<file path="config.mk">
export PLATFORM = asap7
export DESIGN_NAME = riscv_ex_arb
export DESIGN_NICKNAME = d
export VERILOG_FILES = /design/src/rtl/riscv_ex_arb.sv
export SDC_FILE = /design/constraint.sdc
export NUM_CORES = 1
export LEC_CHECK = 0
export BUFFER_PORTS_ARGS = -buffer_cell BUFx2_ASAP7_75t_R
export CAP_MARGIN = 20
export CORE_ASPECT_RATIO = 1.75
export CORE_MARGIN = 1
export CORE_UTILIZATION = 36
export CORNER = BC
export CTS_BUF_LIST = BUFx4_ASAP7_75t_R
export CTS_CLUSTER_DIAMETER = 5
export DETAILED_ROUTE_END_ITERATION = 8
export PLACE_DENSITY = 0.95
export SLEW_MARGIN = 20
export SYNTH_ARGS = -nofsm -noshare
export SYNTH_HDL_FRONTEND = slang
export SYNTH_SLANG_ARGS = --single-unit
</file>
<file path="constraint.sdc">
# times in ps, capacitances in fF
create_clock -name clk -period 250 [get_ports clk]
set_input_delay 25 -clock clk [delete_from_list [all_inputs] [get_ports clk]]
set_output_delay 25 -clock clk [all_outputs]
set_load 2 [all_outputs]
</file>
<file path="src/rtl/riscv_ex_arb.sv">
// riscv_ex_arb: round-robin sharing of one in-order riscv_ex_pipe between two
// issue requesters, with an in-order owner tag FIFO that steers results back.
`ifndef EX_FUNCT_W
`define EX_FUNCT_W 4
`endif

// state  | meaning
// IDLE   | free to arbitrate; a winner may transfer in the same cycle
// LOCKED | winner offered to the pipe without ack; held until ex_ack

module riscv_ex_arb #(
  parameter int DEPTH   = 4,
  parameter int FUNCT_W = `EX_FUNCT_W
) (
  input  logic                   clk,
  input  logic                   rstn,
  input  logic [1:0]             req_rdy,
  output logic [1:0]             req_ack,
  input  logic [63:0]            req_op1,
  input  logic [63:0]            req_op2,
  input  logic [2*FUNCT_W-1:0]   req_funct,
  output logic                   ex_rdy,
  input  logic                   ex_ack,
  output logic [31:0]            ex_op1,
  output logic [31:0]            ex_op2,
  output logic [FUNCT_W-1:0]     ex_funct,
  input  logic                   wb_rdy,
  output logic                   wb_ack,
  input  logic [31:0]            wb_data,
  output logic [1:0]             rsp_rdy,
  input  logic [1:0]             rsp_ack,
  output logic [31:0]            rsp_data,
  output logic                   err_orphan
);

  localparam int PTR_W = $clog2(DEPTH);
  localparam logic [PTR_W:0] FULL_CNT = (PTR_W+1)'(DEPTH);

  typedef enum logic {IDLE, LOCKED} state_t;

  state_t           state, state_nxt;
  logic             rr_last;
  logic             lock_id;
  logic [PTR_W-1:0] wr_ptr, rd_ptr;
  logic [PTR_W:0]   count;
  logic [DEPTH-1:0] tag_mem;

  logic full, empty, grant, winner, ex_xfer, head, push, pop;

  assign full  = (count == FULL_CNT);
  assign empty = (count == '0);

  // Grant is gated by rstn in IDLE so the pipe sees no request while reset is held.
  always_comb begin
    state_nxt = state;
    grant     = 1'b0;
    winner    = 1'b0;
    case (state)
      IDLE: begin
        if (rstn && !full && (req_rdy != 2'b00)) begin
          grant = 1'b1;
          if (req_rdy == 2'b11) winner = ~rr_last;
          else                  winner = req_rdy[1];
          if (!ex_ack) state_nxt = LOCKED;
        end
      end
      LOCKED: begin
        grant  = 1'b1;
        winner = lock_id;
        if (ex_ack) state_nxt = IDLE;
      end
      default: state_nxt = IDLE;
    endcase
  end

  assign ex_rdy   = grant;
  assign ex_op1   = winner ? req_op1[63:32] : req_op1[31:0];
  assign ex_op2   = winner ? req_op2[63:32] : req_op2[31:0];
  assign ex_funct = winner ? req_funct[2*FUNCT_W-1:FUNCT_W] : req_funct[FUNCT_W-1:0];
  assign ex_xfer  = grant & ex_ack;
  assign req_ack  = ex_xfer ? (winner ? 2'b10 : 2'b01) : 2'b00;
  assign push     = ex_xfer;

  assign head     = tag_mem[rd_ptr];
  assign rsp_rdy  = (wb_rdy && !empty) ? (head ? 2'b10 : 2'b01) : 2'b00;
  assign wb_ack   = !empty && rsp_ack[head];
  assign pop      = wb_rdy & wb_ack;
  assign rsp_data = wb_data;

  always_ff @(posedge clk or negedge rstn) begin
    if (!rstn) begin
      state      <= IDLE;
      lock_id    <= 1'b0;
      rr_last    <= 1'b1;
      wr_ptr     <= '0;
      rd_ptr     <= '0;
      count      <= '0;
      tag_mem    <= '0;
      err_orphan <= 1'b0;
    end else begin
      state <= state_nxt;
      if (grant && state == IDLE) lock_id <= winner;
      if (push) begin
        tag_mem[wr_ptr] <= winner;
        wr_ptr          <= wr_ptr + 1'b1;
        rr_last         <= winner;
      end
      if (pop) rd_ptr <= rd_ptr + 1'b1;
      case ({push, pop})
        2'b10:   count <= count + 1'b1;
        2'b01:   count <= count - 1'b1;
        default: count <= count;
      endcase
      if (wb_rdy && empty) err_orphan <= 1'b1;
    end
  end

endmodule

</file>
<file path="asap7_excerpts/config.mk">
# Some lines of asap7/config.mk
# The design's config.mk overrides what is set with ?=.
export DONT_USE_CELLS          = *x1p*_ASAP7* *xp*_ASAP7*
export DONT_USE_CELLS          += SDF* ICG*
export IO_PLACER_H             ?= M4
export IO_PLACER_V             ?= M5
export PLACE_DENSITY ?= 0.60
export MIN_ROUTING_LAYER       ?= M2
export MIN_CLK_ROUTING_LAYER   ?= M4
export MAX_ROUTING_LAYER       ?= M7
</file>
<file path="asap7_excerpts/tech.lef">
# Some lines of asap7/lef/asap7_tech_1x_201209.lef
LAYER M1
  TYPE ROUTING ;
  DIRECTION VERTICAL ;
  PITCH 0.036 ;
  WIDTH 0.018 ;
END M1
LAYER M2
  TYPE ROUTING ;
  DIRECTION HORIZONTAL ;
  WIDTH 0.018 ;
  PITCH 0.045 0.036 ;
END M2
LAYER M3
  TYPE ROUTING ;
  DIRECTION VERTICAL ;
  PITCH 0.036 ;
  WIDTH 0.018 ;
END M3
LAYER M4
  TYPE ROUTING ;
  DIRECTION HORIZONTAL ;
  PITCH 0.048 ;
  WIDTH 0.024 ;
END M4
LAYER M5
  TYPE ROUTING ;
  DIRECTION VERTICAL ;
  PITCH 0.048 ;
  WIDTH 0.024 ;
END M5
LAYER M6
  TYPE ROUTING ;
  DIRECTION HORIZONTAL ;
  PITCH 0.064 ;
  WIDTH 0.032 ;
END M6
LAYER M7
  TYPE ROUTING ;
  DIRECTION VERTICAL ;
  PITCH 0.064 ;
  WIDTH 0.032 ;
  TYPE ROUTING ;
  DIRECTION VERTICAL ;
END M7
# Some lines of asap7/lef/asap7sc7p5t_28_R_1x_220121a.lef
SITE asap7sc7p5t
  CLASS CORE ;
  SIZE 0.054 BY 0.270 ;
END asap7sc7p5t
</file>
<file path="asap7_excerpts/setRC.tcl">
# Some lines of asap7/setRC.tcl
# kohm/um and fF/um, for estimates until the routed wires are extracted.
set_layer_rc -layer M2 -resistance 4.62311E-02 -capacitance 1.84542E-01
set_layer_rc -layer M3 -resistance 3.63251E-02 -capacitance 1.53955E-01
set_layer_rc -layer M4 -resistance 2.03083E-02 -capacitance 1.89434E-01
set_layer_rc -layer M5 -resistance 1.93005E-02 -capacitance 1.71593E-01
set_layer_rc -layer M6 -resistance 1.18619E-02 -capacitance 1.76146E-01
set_layer_rc -layer M7 -resistance 1.25311E-02 -capacitance 1.47030E-01
set_wire_rc -signal -resistance 3.23151E-02 -capacitance 1.73323E-01
set_wire_rc -clock -resistance 5.13971E-02 -capacitance 1.44549E-01
</file>
<file path="asap7_excerpts/cells.lib">
/* Excerpt of the cell library that the flow read, with its values unchanged. Cells: for some kinds
   of gate, the type with the most total area after synthesis of run 1. It also covers part of the
   worst setup path after layout of run 1. Some of that path's arcs have their delay table, with
   only the index points near the path's slews and loads. Of an arc's conditions, only those that
   set its delay on the path are kept. The other tables are samples, cut to their first index
   points. Units and nominal conditions, the same in each file, are given once. Other cells,
   attributes and tables are omitted. */
/* asap7/lib/NLDM/asap7sc7p5t_AO_RVT_FF_nldm_211120.lib.gz */
library (asap7sc7p5t_AO_RVT_FF_nldm_211120) {
  delay_model : table_lookup;
  capacitive_load_unit (1,ff);
  leakage_power_unit : "1pW";
  time_unit : "1ps";
  voltage_unit : "1V";
  nom_temperature : 0;
  nom_voltage : 0.77;
  operating_conditions (PVT_0P77V_0C) {
    process : 1;
    temperature : 0;
    voltage : 0.77;
  }
  lu_table_template (delay_template_7x7_x1) {
    variable_1 : input_net_transition;
    variable_2 : total_output_net_capacitance;
  }
  cell (AO21x1_ASAP7_75t_R) {
    area : 0.08748;
    leakage_power () {
      value : 82.0151;
    }
    pin (Y) {
      direction : output;
      function : "(A1 * A2) + (B)";
      timing () {
        related_pin : "A1";
        timing_sense : positive_unate;
        timing_type : combinational;
        cell_fall (delay_template_7x7_x1) {
          index_1 ("20, 40");
          index_2 ("0.72, 1.44");
          values ( \
            "18.6259, 20.8265", \
            "22.8343, 25.0844" \
          );
        }
      }
    }
    pin (A1) {
      direction : input;
      capacitance : 0.620008;
      rise_capacitance : 0.620008;
      fall_capacitance : 0.611597;
    }
    pin (A2) {
      direction : input;
      capacitance : 0.634173;
      rise_capacitance : 0.634173;
      fall_capacitance : 0.634001;
    }
    pin (B) {
      direction : input;
      capacitance : 0.634463;
      rise_capacitance : 0.626818;
      fall_capacitance : 0.634463;
    }
  }
}
/* asap7/lib/NLDM/asap7sc7p5t_INVBUF_RVT_FF_nldm_220122.lib.gz */
library (asap7sc7p5t_INVBUF_RVT_FF_nldm_211120) {
  lu_table_template (delay_template_7x7_x1) {
    variable_1 : input_net_transition;
    variable_2 : total_output_net_capacitance;
  }
  cell (BUFx10_ASAP7_75t_R) {
    area : 0.20412;
    pin (Y) {
      direction : output;
      function : "A";
      timing () {
        related_pin : "A";
        timing_sense : positive_unate;
        timing_type : combinational;
        cell_fall (delay_template_7x7_x1) {
          index_1 ("20, 40");
          index_2 ("11.52, 23.04");
          values ( \
            "23.0289, 26.5795", \
            "28.781, 32.426" \
          );
        }
      }
    }
    pin (A) {
      direction : input;
      capacitance : 1.3354;
      rise_capacitance : 1.33381;
      fall_capacitance : 1.3354;
    }
  }
  cell (BUFx2_ASAP7_75t_R) {
    area : 0.0729;
    leakage_power () {
      value : 86.9786;
    }
    pin (Y) {
      direction : output;
      function : "A";
    }
    pin (A) {
      direction : input;
      capacitance : 0.577042;
      rise_capacitance : 0.577042;
      fall_capacitance : 0.576706;
    }
  }
  cell (BUFx3_ASAP7_75t_R) {
    area : 0.08748;
    pin (Y) {
      direction : output;
      function : "A";
      timing () {
        related_pin : "A";
        timing_sense : positive_unate;
        timing_type : combinational;
        cell_rise (delay_template_7x7_x1) {
          index_1 ("10, 20, 40");
          index_2 ("1.44, 2.88, 5.76");
          values ( \
            "13.1278, 14.7776, 17.6644", \
            "15.8255, 17.495, 20.3944", \
            "19.397, 21.1285, 24.0605" \
          );
        }
      }
    }
    pin (A) {
      direction : input;
      capacitance : 0.693513;
      rise_capacitance : 0.693366;
      fall_capacitance : 0.693513;
    }
  }
}
/* asap7/lib/NLDM/asap7sc7p5t_OA_RVT_FF_nldm_211120.lib.gz */
library (asap7sc7p5t_OA_RVT_FF_nldm_211120) {
  lu_table_template (delay_template_7x7_x1) {
    variable_1 : input_net_transition;
    variable_2 : total_output_net_capacitance;
  }
  cell (OA211x2_ASAP7_75t_R) {
    area : 0.11664;
    pin (Y) {
      direction : output;
      function : "(A1 * B * C) + (A2 * B * C)";
      timing () {
        related_pin : "A2";
        timing_sense : positive_unate;
        timing_type : combinational;
        cell_fall (delay_template_7x7_x1) {
          index_1 ("10, 20, 40");
          index_2 ("2.88, 5.76");
          values ( \
            "26.3436, 30.8953", \
            "29.4031, 33.9049", \
            "35.0184, 39.5436" \
          );
        }
      }
    }
    pin (A1) {
      direction : input;
      capacitance : 0.541166;
      rise_capacitance : 0.536639;
      fall_capacitance : 0.541166;
    }
    pin (A2) {
      direction : input;
      capacitance : 0.570419;
      rise_capacitance : 0.570067;
      fall_capacitance : 0.570419;
    }
    pin (B) {
      direction : input;
      capacitance : 0.437017;
      rise_capacitance : 0.437017;
      fall_capacitance : 0.430291;
    }
    pin (C) {
      direction : input;
      capacitance : 0.447261;
      rise_capacitance : 0.447261;
      fall_capacitance : 0.439142;
    }
  }
  cell (OAI21x1_ASAP7_75t_R) {
    area : 0.11664;
    pin (Y) {
      direction : output;
      function : "(!A1 * !A2) + (!B)";
      timing () {
        related_pin : "B";
        timing_sense : negative_unate;
        timing_type : combinational;
        when : "(!A1 * A2)";
        cell_fall (delay_template_7x7_x1) {
          index_1 ("5, 10");
          index_2 ("5.76, 11.52, 23.04");
          values ( \
            "16.7177, 28.2227, 51.147", \
            "18.1639, 29.6751, 52.5956" \
          );
        }
      }
    }
    pin (A1) {
      direction : input;
      capacitance : 1.23921;
      rise_capacitance : 1.23921;
      fall_capacitance : 1.22492;
    }
    pin (A2) {
      direction : input;
      capacitance : 1.07892;
      rise_capacitance : 1.07761;
      fall_capacitance : 1.07892;
    }
    pin (B) {
      direction : input;
      capacitance : 1.37889;
      rise_capacitance : 1.37827;
      fall_capacitance : 1.37889;
    }
  }
}
/* asap7/lib/NLDM/asap7sc7p5t_SIMPLE_RVT_FF_nldm_211120.lib.gz */
library (asap7sc7p5t_SIMPLE_RVT_FF_nldm_250407) {
  lu_table_template (delay_template_7x7) {
    variable_1 : input_net_transition;
    variable_2 : total_output_net_capacitance;
  }
  power_lut_template (power_template_7x7) {
    variable_1 : input_transition_time;
    variable_2 : total_output_net_capacitance;
  }
  cell (AND2x2_ASAP7_75t_R) {
    area : 0.08748;
    cell_leakage_power : 91.3895;
    leakage_power () {
      value : 91.3895;
    }
    pin (Y) {
      direction : output;
      function : "(A * B)";
      internal_power () {
        related_pin : "B";
        rise_power (power_template_7x7) {
          index_1 ("5, 10");
          index_2 ("1.44, 2.88");
          values ( \
            "0.577474, 0.596758", \
            "0.568742, 0.585598" \
          );
        }
      }
    }
    pin (A) {
      direction : input;
      capacitance : 0.565527;
      rise_capacitance : 0.565527;
      fall_capacitance : 0.554236;
    }
    pin (B) {
      direction : input;
      capacitance : 0.577011;
      rise_capacitance : 0.576139;
      fall_capacitance : 0.577011;
    }
  }
  cell (NAND2x2_ASAP7_75t_R) {
    area : 0.1458;
    pin (Y) {
      direction : output;
      function : "(!A) + (!B)";
      timing () {
        related_pin : "B";
        timing_sense : negative_unate;
        timing_type : combinational;
        cell_fall (delay_template_7x7) {
          index_1 ("20, 40, 80");
          index_2 ("1.44, 2.88");
          values ( \
            "7.66387, 10.1078", \
            "9.16517, 12.4305", \
            "10.6479, 14.888" \
          );
        }
      }
    }
    pin (A) {
      direction : input;
      capacitance : 2.09909;
      rise_capacitance : 2.09909;
      fall_capacitance : 2.03619;
    }
    pin (B) {
      direction : input;
      capacitance : 2.22176;
      rise_capacitance : 2.21795;
      fall_capacitance : 2.22176;
    }
  }
  cell (XNOR2x2_ASAP7_75t_R) {
    area : 0.16038;
    cell_leakage_power : 154.365;
    leakage_power () {
      value : 154.365;
    }
    pin (Y) {
      direction : output;
      function : "(A * B) + (!A * !B)";
    }
    pin (A) {
      direction : input;
      capacitance : 1.08224;
      rise_capacitance : 1.07583;
      fall_capacitance : 1.08224;
    }
    pin (B) {
      direction : input;
      capacitance : 1.01434;
      rise_capacitance : 1.01434;
      fall_capacitance : 0.918217;
    }
  }
}
/* asap7/lib/NLDM/asap7sc7p5t_SEQ_RVT_FF_nldm_220123.lib */
library (asap7sc7p5t_SEQ_RVT_FF_nldm_220123) {
  lu_table_template (delay_template_7x7) {
    variable_1 : input_net_transition;
    variable_2 : total_output_net_capacitance;
  }
  cell (DFFASRHQNx1_ASAP7_75t_R) {
    area : 0.37908;
    leakage_power () {
      value : 190.671;
    }
    pin (QN) {
      direction : output;
      function : "IQN";
      timing () {
        related_pin : "CLK";
        timing_sense : non_unate;
        timing_type : rising_edge;
        cell_rise (delay_template_7x7) {
          index_1 ("10, 20, 40");
          index_2 ("1.44, 2.88, 5.76, 11.52");
          values ( \
            "42.001, 47.8334, 57.5094, 74.0094", \
            "44.7092, 50.5411, 60.2201, 76.7139", \
            "48.6359, 54.4694, 64.1477, 80.6348" \
          );
        }
      }
    }
    pin (CLK) {
      direction : input;
      capacitance : 0.503152;
      rise_capacitance : 0.503152;
      fall_capacitance : 0.502958;
    }
    pin (D) {
      direction : input;
      capacitance : 0.623429;
      rise_capacitance : 0.623429;
      fall_capacitance : 0.620511;
    }
    pin (RESETN) {
      direction : input;
      capacitance : 0.802909;
      rise_capacitance : 0.802909;
      fall_capacitance : 0.800303;
    }
    pin (SETN) {
      direction : input;
      capacitance : 1.16446;
      rise_capacitance : 1.16211;
      fall_capacitance : 1.16446;
    }
    ff (IQN,IQNN) {
      clear : "!SETN";
      clocked_on : "CLK";
      next_state : "!D";
      preset : "!RESETN";
    }
  }
}
</file>
* Use of the excerpt's cells after synthesis of run 1
** Cells by type
- AND2x2 :: number 74, area 6.474 um^2
- DFFASRHQNx1 :: number 15, area 5.686 um^2
- AO21x1 :: number 62, area 5.424 um^2
- BUFx2 :: number 39, area 2.843 um^2
- XNOR2x2 :: number 6, area 0.962 um^2
- OAI21x1 :: number 5, area 0.583 um^2
- BUFx3 :: number 6, area 0.525 um^2
- NAND2x2 :: number 2, area 0.292 um^2
- OA211x2 :: number 2, area 0.233 um^2
- types not in the excerpt (20) :: number 59, area 5.672 um^2
- total :: number 270, area 28.693 um^2

* Cell delays on the worst setup path of the routed design of run 1
Extracted parasitics: loads include the wires, and delays are computed at the effective capacitance, not at the whole load.
** Launch
- Path kind :: reg2out
- Clock arrival at the launching flip-flop :: 36.9 ps
** Arcs
- DFFASRHQNx1 :: pins CLK->QN, transitions rise->rise, wire delay to the input 0.0 ps, input slew 13.5 ps, load 3.18 fF, arc delay 49.7 ps
- NAND2x2 :: pins B->Y, transitions rise->fall, wire delay to the input 0.3 ps, input slew 29.6 ps, load 1.61 fF, arc delay 8.7 ps
- OA211x2 :: pins A2->Y, transitions fall->fall, wire delay to the input 0.1 ps, input slew 11.2 ps, load 3.19 fF, arc delay 27.1 ps
- NAND2x2 :: pins B->Y, transitions fall->rise, wire delay to the input 0.2 ps, input slew 15.8 ps, load 1.43 fF, arc delay 9.2 ps
- BUFx3 :: pins A->Y, transitions rise->rise, wire delay to the input 0.1 ps, input slew 10.0 ps, load 2.39 fF, arc delay 14.1 ps
- OAI21x1 :: pins B->Y, transitions rise->fall, wire delay to the input 0.2 ps, input slew 8.2 ps, load 6.32 fF, arc delay 18.3 ps
- BUFx10 :: pins A->Y, transitions fall->fall, wire delay to the input 0.9 ps, input slew 36.2 ps, load 18.25 fF, arc delay 26.0 ps
- AO21x1 :: pins A1->Y, transitions fall->fall, wire delay to the input 10.3 ps, input slew 36.7 ps, load 1.14 fF, arc delay 23.4 ps
- BUFx3 :: pins A->Y, transitions fall->fall, wire delay to the input 0.1 ps, input slew 9.9 ps, load 2.61 fF, arc delay 14.9 ps
** At the end point
- Arrival :: 241.0 ps
- Required time :: 225.0 ps
- Path slack :: -16.0 ps

==> reports/metrics.cfg, run 1 <==
[yosys]
synth_area_um2 = 28.7
postSynthRegisterBits = 15
netlist.area_leader.share_pct = 22.6
mapped_avg_cell_area_um2 = 0.106
synth-seq-area-share_pct = 19.8
netlist_top_cells_area = AND2x2_ASAP7_75t_R, DFFASRHQNx1_ASAP7_75t_R, AO21x1_ASAP7_75t_R
synth_warnings = 1
post-synth-top-area-cell = AND2x2_ASAP7_75t_R
synthCells = 270
yosysUniqueCellTypes = 29

[layout]
antenna-diode-count = 0
layout.cells.most_common = BUFx2_ASAP7_75t_R
syn2layout_area_growth_pct = 72.4
multiInputGateArea_um2 = 19.9
n_fill_cell = 352
area.sequential_um2 = 5.69
layout.cells.most_common_list = BUFx2_ASAP7_75t_R, AO21x1_ASAP7_75t_R, BUFx3_ASAP7_75t_R
number_of_standard_cells_in_the_layout_taps_in_and_fillers_out = 569
layout-drive-gt1-share_pct = 72.9
fin_area_um2 = 49.5
finalCoreUtilization_pct = 63.6
final_net_count = 660

[sta]
finalSetupViolations = 69
post-route-period-util_pct = 106
final.hold.worst_slack_ps = -1.66
drv_slew = 0
fmaxAchievable_ghz = 3.76
fin_ws_ps = -16.0
rsz0062_at_grt = true
layout_min_cycle_time_ps = 266
worst_slew_margin_rel_pct = 81.8
hold_violations = 5
tightestPinTransition_ps = 58.4
fin_worst_skew_ps = 1.88
fin_setup_tns_ps = -580

[floorplan]
chipWidth_um = 8.75
start_util_pct = 36.9
num_rows = 43
die_h_um = 13.8
core_area_um2 = 77.7
ioPinCount = 283
area_enclosed_by_the_die_boundary_um2 = 121

[cts]
clk_transition_reported_paths_ps = 14
clk_path_buf_depth = 2
tritoncts = built
source_to_sink_clock_delay_at_the_later_pin_of_the_worst_skew_pair_ps = 38
tritoncts_num_sinks = 15
cts_root_buffer = BUFx4_ASAP7_75t_R
clock_buffers_created_by_tritoncts = 3
h-tree-depth = 1

[routing]
drc_errors = 0
dr.pass1.iters = 4
drt-wirelength-per-cell_um = 2.02
drt_iter0_drc = 26
num_vias = 3455
final_antenna_net_count = 0
postRouteWirelength_um = 1150
detail_route.vias_per_cell = 6.07

[place]
place_worst_setup_slack_ps = 20.1
post_dp_cell_area_um2 = 44.8
placed_cells_incl_taps = 548
gpl.final_weighted_congestion = 0.600
port_buffers = 218
post-dp-hpwl_um = 909

[power]
p_switching_mw = 0.393
internal-power_mw = 0.630
cellLeakagePower_nw = 34.0
portion_of_total_power_attributed_to_combinational_logic_pct = 74.5
seq_power_share_pct = 18.9
power.density_cell_area_nw_per_um2 = 20700
switching_share_pct = 38.4
ir_worst_vdd_mv = 5.22
power.share.clock_pct = 6.6

[critical_path]
path_class = flop to output pin
crit_path_end_kind = output pin
timing.critical_path.arrival_ps = 241
cp.required_ps = 225
crit_path_start_kind = flop
crit_path_max_fanout = 23

[grt]
grt_pass1_vias = 3362
first_pass_grt_wire_length_um = 1650
grt_max_degree = 46
globalRouteTotalUtil_pct = 10.6
gr-total-overflow = 0

[run_status]
run_status = finished with violations
violations = hold timing, setup timing

[flow_run]
maxCapViolations = 0

[min_path]
class_of_the_tightest_hold_or_removal_check = input port to asynchronous set/reset pin

[cell usage after synthesis, drive strengths merged]
cell type / count
AO21: 72
OR4: 1
AOI21: 2
AO32: 1
OAI21: 5
INV: 10
NAND3: 1
XNOR2: 7
DFFASRHQN: 15
AND3: 2
OR3: 4
OA211: 2
OR2: 1
BUF: 48
OA31: 1
TIEHI: 1
NAND2: 9
AND2: 75
AND4: 1
NOR2: 5
AOI211: 1
OA21: 6
[registers in the layout (all words and copies together) (netlist names)]
signal / count
rd_ptr: 2
wr_ptr: 2
tag_mem: 4
lock_id: 1
count: 3
err_orphan: 1
rr_last: 1
state: 1
[power groups by stage]
| stage | logic, mW | registers (mW) | clock network, mW |
|---|---|---|---|
| global route | 0.787 | 0.196 | 0.0702 |
| global placement | 0.646 | 0.193 | 0 |
| detailed placement | 0.655 | 0.195 | 0 |
| CTS | 0.737 | 0.192 | 0.0668 |
| floorplan | 0.484 | 0.195 | 0 |
| finish | 0.762 | 0.194 | 0.0671 |
[kinds of logic (layout without fill, tap and decap cells)]
| family | count (synthesis) | in the layout | share of synthesized area (%) |
|---|---|---|---|
| simple gates | 99 | 99 | 31.2 |
| compound gates | 90 | 90 | 30.0 |
| buf+inv | 58 | 257 | 14.8 |
| xor+xnor | 7 | 7 | 3.96 |
| other cells | 1 | 15 | 0.152 |
| flops | 15 | 15 | 19.8 |
[layer usage]
metal | part of all wire (%) | wire length [µm] | GRT usage [%]
M3 | 45 | 519 | 21.7
M7 | 0 | 0 | 0
M4 | 15 | 170 | 5.06
M2 | 29 | 327 | 18.2
M6 | 0 | 0 | 0.215
M5 | 11 | 129 | 7.20
[stage by stage]
stage	power [mW]	hold slack (ps)
3_3_place_gp	0.839	37.3
4_1_cts	0.996	0.335
6_report	1.02	-1.66
2_1_floorplan	0.678	-0.792
3_5_place_dp	0.849	37.6
5_1_grt	1.05	0.147
[area by class of cell]
type | count | share of cell area (%)
Tap cell | 86 | 5.07
Multi-Input combinational cell | 196 | 40.3
Sequential cell | 15 | 11.5
Inverter | 10 | 0.914
Clock buffer | 4 | 0.825
Tie cell | 15 | 1.33
Timing Repair Buffer | 243 | 40.1
[worst max-delay path: stages, from the launching register on]
cell,delay (ps)
DFFASRHQNx1_ASAP7_75t_R,50
NAND2x2_ASAP7_75t_R,9
OA211x2_ASAP7_75t_R,27
NAND2x2_ASAP7_75t_R,9
BUFx3_ASAP7_75t_R,14
OAI21x1_ASAP7_75t_R,18
BUFx10_ASAP7_75t_R,26
AO21x1_ASAP7_75t_R,23
BUFx3_ASAP7_75t_R,15
[path summary, 6_finish.rpt]
kind | cells after the start | endpoint | slack [ps] | start
worst max-delay path | 8 | ex_op1[22] | -16 | count[1]$_DFFE_PN0P_
worst min-delay path | 2 | err_orphan$_DFFE_PN0P_ | -2 | rstn
worst max register to register | 6 | count[1]$_DFFE_PN0P_ | 26 | rd_ptr[0]$_DFFE_PN0P_
worst min register to register | 1 | err_orphan$_DFFE_PN0P_ | 38 | err_orphan$_DFFE_PN0P_
max in group asynchronous | 2 | rr_last$_DFFE_PN1P_ | 225 | rstn
min in group clk | 3 | err_orphan$_DFFE_PN0P_ | 2 | wb_rdy
[what timing repair did]
action | 4_1_cts | 5_1_grt
gates cloned | 7 | 2
setup buffers | 7 | 1
gates resized for setup | 66 | 24
pin swaps | 12 | 11
hold buffers | 0 | 0
endpoints found under the setup margin | 68 | 70
(Power assumes the default switching activity.)
==> run 2: changes to the inputs <==
--- a/config.mk
+++ b/config.mk
@@ -14,7 +14,7 @@
 export CTS_BUF_LIST = BUFx4_ASAP7_75t_R
 export CTS_CLUSTER_DIAMETER = 5
 export DETAILED_ROUTE_END_ITERATION = 8
-export PLACE_DENSITY = 0.95
+export PLACE_DENSITY = 0.82
 export SLEW_MARGIN = 20
 export SYNTH_ARGS = -nofsm -noshare
 export SYNTH_HDL_FRONTEND = slang
==> reports/metrics.cfg, run 2 (same netlist as run 1, synthesis figures left out) <==
[run_status]
run_status = finished with violations
violations = hold timing, setup timing

[power]
ir_worst_vdd_mv = 5.43  ; +3.8%
cellLeakagePower_nw = 31.7  ; -6.5%
power.density_cell_area_nw_per_um2 = 20500  ; -0.72%
finalPower_mw = 0.995  ; -2.8%

[layout]
layout-drive-gt1-share_pct = 73.1  ; +0.22 points
syn2layout_area_growth_pct = 68.9
area.sequential_um2 = 5.69  ; unchanged
layout.cells.most_common = BUFx2_ASAP7_75t_R
layout.cells.most_common_list = BUFx2_ASAP7_75t_R, AND2x2_ASAP7_75t_R, AO21x1_ASAP7_75t_R
antenna-diode-count = 0  ; unchanged
largest_register = tag_mem
largest_reg_flops = 4  ; unchanged
n_fill_cell = 439  ; +25%
final_net_count = 664  ; +0.61%
fin_area_um2 = 48.4  ; -2.1%
multiInputGateArea_um2 = 19.2  ; -3.6%
biggestRegsByFlops = tag_mem (4), count (3)

[place]
post_dp_cell_area_um2 = 45.1  ; +0.72%
port_buffers = 218  ; unchanged
post-dp-hpwl_um = 939  ; +3.3%
gpl.final_weighted_congestion = 0.622  ; +3.7%

[critical_path]
crit_path_max_fanout = 10  ; -57%
crit_path_end_kind = output pin
cp_common_cell = NAND2x2_ASAP7_75t_R
crit_path_cell_trace = NAND2x2, OA211x2, NAND2x2, BUFx3, OAI21x1, BUFx6f, BUFx4f, AO21x1, BUFx2
critical_path.max_stage_delay_ps = 50  ; about the same
cp.required_ps = 225  ; about the same
timing.critical_path.slowest_stage_cell = DFFASRHQNx1_ASAP7_75t_R
crit_path_start_kind = flop
path_class = flop to output pin
timing.critical_path.arrival_ps = 234  ; -7 ps

[sta]
finalSetupViolations = 60  ; -13%
fin_worst_skew_ps = 1.55  ; -0.334 ps
drv_slew = 0  ; unchanged
post-route-period-util_pct = 104  ; -2.7 points
rsz0062_at_grt = true
tightestPinTransition_ps = 57.7  ; -0.662 ps
fmaxAchievable_ghz = 3.86  ; +2.6%
fin_ws_ps = -9.30  ; +6.67 ps
worst_slew_margin_rel_pct = 82.0  ; +0.21 points
hold_violations = 4  ; -1
final.hold.worst_slack_ps = -1.31  ; +0.356 ps
layout_min_cycle_time_ps = 259  ; -6.67 ps

[floorplan]
area_enclosed_by_the_die_boundary_um2 = 121  ; unchanged
chipWidth_um = 8.75  ; unchanged
core_area_um2 = 77.7  ; unchanged
ioPinCount = 283  ; unchanged
start_util_pct = 36.9  ; unchanged
die_h_um = 13.8  ; unchanged
num_rows = 43  ; unchanged

[cts]
clk_transition_reported_paths_ps = 14  ; about the same
clock_buffers_created_by_tritoncts = 3  ; unchanged
cts_root_buffer = BUFx4_ASAP7_75t_R
tritoncts_num_sinks = 15  ; unchanged
source_to_sink_clock_delay_at_the_later_pin_of_the_worst_skew_pair_ps = 37  ; about the same
h-tree-depth = 1  ; unchanged
tritoncts = built
clk_path_buf_depth = 2  ; unchanged

[grt]
first_pass_grt_wire_length_um = 1660  ; +0.73%
globalRouteTotalUtil_pct = 10.7  ; +0.10 points
gr-total-overflow = 0  ; unchanged
grt_max_degree = 41  ; -11%
grt_pass1_vias = 3269  ; -2.8%

[routing]
final_antenna_net_count = 0  ; unchanged
wirelength_m2_um = 327  ; unchanged
num_vias = 3394  ; -1.8%
drt_iter0_drc = 48  ; +85%
detail_route.vias_per_cell = 5.92  ; -2.5%
route.m3.wl_um = 509  ; -1.9%
dr.pass1.iters = 4  ; unchanged
drc_errors = 0  ; unchanged
drt-wirelength-per-cell_um = 2.01  ; -0.18%
postRouteWirelength_um = 1150  ; +0.52%
m4WireLength_um = 176  ; +3.5%

[min_path]
class_of_the_tightest_hold_or_removal_check = input port to asynchronous set/reset pin

[flow_run]
maxCapViolations = 0  ; unchanged

## run 2: timing repair
item                                    4_1_cts  5_1_grt
hold buffers                                  0        0
endpoints found under the setup margin       66       69
resized for setup                            15       37
pin swaps                                     5        2
gates cloned                                  5        6
setup buffers                                 5        2
## run 2: power by group
| part | total (mW) | internal [mW] | switching (mW) | leakage (nW) |
|---|---|---|---|---|
| Combinational | 0.738 | 0.425 | 0.313 | 29.7 |
| Sequential | 0.191 | 0.149 | 0.0420 | 1.78 |
| Clock | 0.0668 | 0.0381 | 0.0287 | 0.304 |
## run 2: final timing paths
path | start | end | slack [ps] | cells past startpoint
worst min-delay path | rstn | err_orphan$_DFFE_PN0P_ | -1 | 2
worst max-delay path | count[0]$_DFFE_PN0P_ | ex_op2[28] | -9 | 9
worst min register to register | err_orphan$_DFFE_PN0P_ | err_orphan$_DFFE_PN0P_ | 38 | 1
min in group clk | wb_rdy | err_orphan$_DFFE_PN0P_ | 3 | 3
worst max register to register | rd_ptr[0]$_DFFE_PN0P_ | count[1]$_DFFE_PN0P_ | 27 | 6
max in group asynchronous | rstn | rr_last$_DFFE_PN1P_ | 227 | 2
## run 2: layer usage
layer	GRT usage, %	part of all wire, %	vias up
M4	4.28	15	166
M7	0	0	-
M1	-	-	1276
M5	8.33	12	10
M6	0.268	0.087	0
M3	20.4	44	357
M2	19.9	28	1585
## run 2: critical path: cells and delay by family, from the launching register on
kind / cells / cell delay (ps)
AND/OR/NAND/NOR: 2 / 19
buffers and inverters: 4 / 69
flip-flops: 1 / 50
AO/OA/AOI/OAI: 3 / 54
## run 2: cell type report
cell class                      count  area share (%)
Tap cell                           86            5.18
Multi-Input combinational cell    197            39.7
Clock buffer                        4           0.843
Timing Repair Buffer              246            40.3
Tie cell                           15            1.35
Sequential cell                    15            11.7
Inverter                           10           0.933
## run 2: stage by stage
| stage | std cells | TNS [ps] | utilization [%] | setup slack (ps) |
|---|---|---|---|---|
| floorplan | 284 | 0 | - | 27.6 |
| global placement | 551 | 0 | 58.0 | 20.2 |
| detailed placement | 551 | 0 | 58.0 | 17.0 |
| CTS | 565 | -180 | 60.1 | -4.98 |
| global route | 573 | -778 | 62.3 | -16.0 |
| finish | 573 | -311 | 62.3 | -9.30 |
==> run 3: changes to the inputs <==
==> constraint.sdc (replaced) <==
# times in ps, capacitances in fF
create_clock -name clk -period 250 [get_ports clk]
set_input_delay 0 -clock clk [delete_from_list [all_inputs] [get_ports clk]]
set_output_delay 0 -clock clk [all_outputs]
set_load 2 [all_outputs]
==> reports/metrics.cfg, run 3 (same netlist as run 1, synthesis figures left out) <==
[run_status]
run_status = finished, final reports clean

[routing]
drt-wirelength-per-cell_um = 1.92  ; -4.4%
num_vias = 3352  ; -1.2%
drc_errors = 0  ; unchanged
detail_route.vias_per_cell = 5.90  ; -0.37%
drt_iter0_drc = 50  ; +4.2%
postRouteWirelength_um = 1090  ; -5.2%
final_antenna_net_count = 0  ; unchanged
dr.pass1.iters = 4  ; unchanged

[power]
ir_worst_vdd_mv = 6.01  ; +11%
power.density_cell_area_nw_per_um2 = 20100  ; -2.3%
cellLeakagePower_nw = 28.6  ; -9.9%

[floorplan]
core_area_um2 = 77.7  ; unchanged
start_util_pct = 36.9  ; unchanged
die_h_um = 13.8  ; unchanged
area_enclosed_by_the_die_boundary_um2 = 121  ; unchanged
num_rows = 43  ; unchanged
chipWidth_um = 8.75  ; unchanged
ioPinCount = 283  ; unchanged

[critical_path]
timing.critical_path.slowest_stage_cell = DFFASRHQNx1_ASAP7_75t_R
crit_path_end_kind = output pin
cp_common_cell = NAND2x2_ASAP7_75t_R
worst-path-buf-inv = 2  ; -2
critical_path.top_delay_family = compound AO/OA/AOI/OAI gates
crit_path_cell_trace = NAND2x2, OA211x2, NAND2x2, OA21x2, BUFx10, AND2x2, AO21x1, BUFx2
timing.critical_path.arrival_ps = 243  ; +9 ps
critical_path_depth = 8  ; -1
critical_path.max_stage_delay_ps = 51  ; about the same
worst_r2r_path_depth = 6  ; unchanged
crit_path_start_kind = flop
path_class = flop to output pin
cp.required_ps = 250  ; +25 ps
crit_path_max_fanout = 36  ; +26

[sta]
fin_ws_ps = 7.20  ; +16.5 ps
post-route-period-util_pct = 97.1  ; -6.6 points
layout_min_cycle_time_ps = 243  ; -16.5 ps
worst_slew_margin_rel_pct = 78.3  ; -3.7 points
fin_setup_tns_ps = 0  ; +311 ps
finalSetupViolations = 0  ; -100%
tightestPinTransition_ps = 69.5  ; +11.8 ps
hold_violations = 0  ; -4
drv_slew = 0  ; unchanged
fin_worst_skew_ps = 1.61  ; +0.0576 ps
fmaxAchievable_ghz = 4.12  ; +6.8%

[layout]
layout-drive-gt1-share_pct = 72.8  ; -0.28 points
n_fill_cell = 424  ; -3.4%
number_of_standard_cells_in_the_layout_taps_in_and_fillers_out = 568  ; -0.87%
layout.cells.most_common = BUFx2_ASAP7_75t_R
biggestRegsByFlops = tag_mem (4), count (3)
layout.cells.most_common_list = BUFx2_ASAP7_75t_R, AND2x2_ASAP7_75t_R, AO21x1_ASAP7_75t_R
multiInputGateArea_um2 = 18.7  ; -2.7%
largest_register = tag_mem
antenna-diode-count = 0  ; unchanged
largest_reg_flops = 4  ; unchanged
syn2layout_area_growth_pct = 61.8
area.sequential_um2 = 5.69  ; unchanged
final_net_count = 659  ; -0.75%

[flow_run]
maxCapViolations = 0  ; unchanged

[place]
port_buffers = 218  ; unchanged
post-dp-hpwl_um = 935  ; -0.43%
gpl.final_weighted_congestion = 0.604  ; -2.9%
place_worst_setup_slack_ps = 28.8  ; +11.8 ps
placed_cells_incl_taps = 547  ; -0.73%

[grt]
globalRouteTotalUtil_pct = 10.4  ; -0.28 points
grt_max_degree = 53  ; +29%
first_pass_grt_wire_length_um = 1600  ; -3.4%
gr-total-overflow = 0  ; unchanged
grt_pass1_vias = 3194  ; -2.3%

[cts]
clock_buffers_created_by_tritoncts = 3  ; unchanged
tritoncts_num_sinks = 15  ; unchanged
clk_path_buf_depth = 2  ; unchanged
tritoncts = built
cts_root_buffer = BUFx4_ASAP7_75t_R
h-tree-depth = 1  ; unchanged
clk_transition_reported_paths_ps = 14  ; about the same
source_to_sink_clock_delay_at_the_later_pin_of_the_worst_skew_pair_ps = 38  ; about the same

[min_path]
class_of_the_tightest_hold_or_removal_check = input port to output pin
min_path_cells = 0

## run 3: worst paths after layout
kind,from,endpoint,slack (ps)
min in group asynchronous,rstn,rr_last$_DFFE_PN1P_,0.9
max,count[0]$_DFFE_PN0P_,ex_funct[2],7
max reg2reg,rd_ptr[0]$_DFFE_PN0P_,count[1]$_DFFE_PN0P_,29
min reg2reg,err_orphan$_DFFE_PN0P_,err_orphan$_DFFE_PN0P_,40
max in group asynchronous,rstn,count[2]$_DFFE_PN0P_,209
min,wb_data[2],rsp_data[2],0.04
## run 3: through the flow
step | hold slack (ps) | util, % | power [mW] | cell area [µm²]
after detailed placement | 0.0412 | 57.4 | 0.844 | 44.6
after floorplan | -25.8 | - | 0.678 | 29.3
after CTS | 0.0412 | 59.1 | 0.916 | 45.9
final | 0.0406 | 59.7 | 0.932 | 46.4
after global placement | 0.0412 | 57.4 | 0.837 | 44.6
after global routing | 0.0466 | 59.7 | 0.963 | 46.4
## run 3: timing repair
| item | in CTS | in global routing |
|---|---|---|
| setup buffers | 1 | 5 |
| setup endpoints to repair | 63 | 60 |
| gates resized for setup | 2 | 1 |
| hold endpoints to repair | 19 | 0 |
| hold buffers | 11 | 0 |
| pin swaps | 0 | 1 |
## run 3: cell type report
cell class	instances	share of cell area, %
Multi-Input combinational cell	196	40.3
Timing Repair Buffer	242	38.9
Sequential cell	15	12.2
Tap cell	86	5.40
Tie cell	15	1.41
Inverter	10	0.973
Clock buffer	3	0.659
Clock inverter	1	0.126
## run 3: power breakdown
group / total, mW / internal, mW / switching (mW)
sequential: 0.193 / 0.149 / 0.0441
combinational: 0.678 / 0.379 / 0.299
clock: 0.0613 / 0.0300 / 0.0312
## run 3: layer usage
layer  vias up  wire, µm  GRT usage (%)
M1        1265         -              -
M2        1575       298           18.2
M3         340       493           20.7
M4         164       166           4.49
M5           8       133           7.92
M6           0         1          0.268
M7           -         0              0
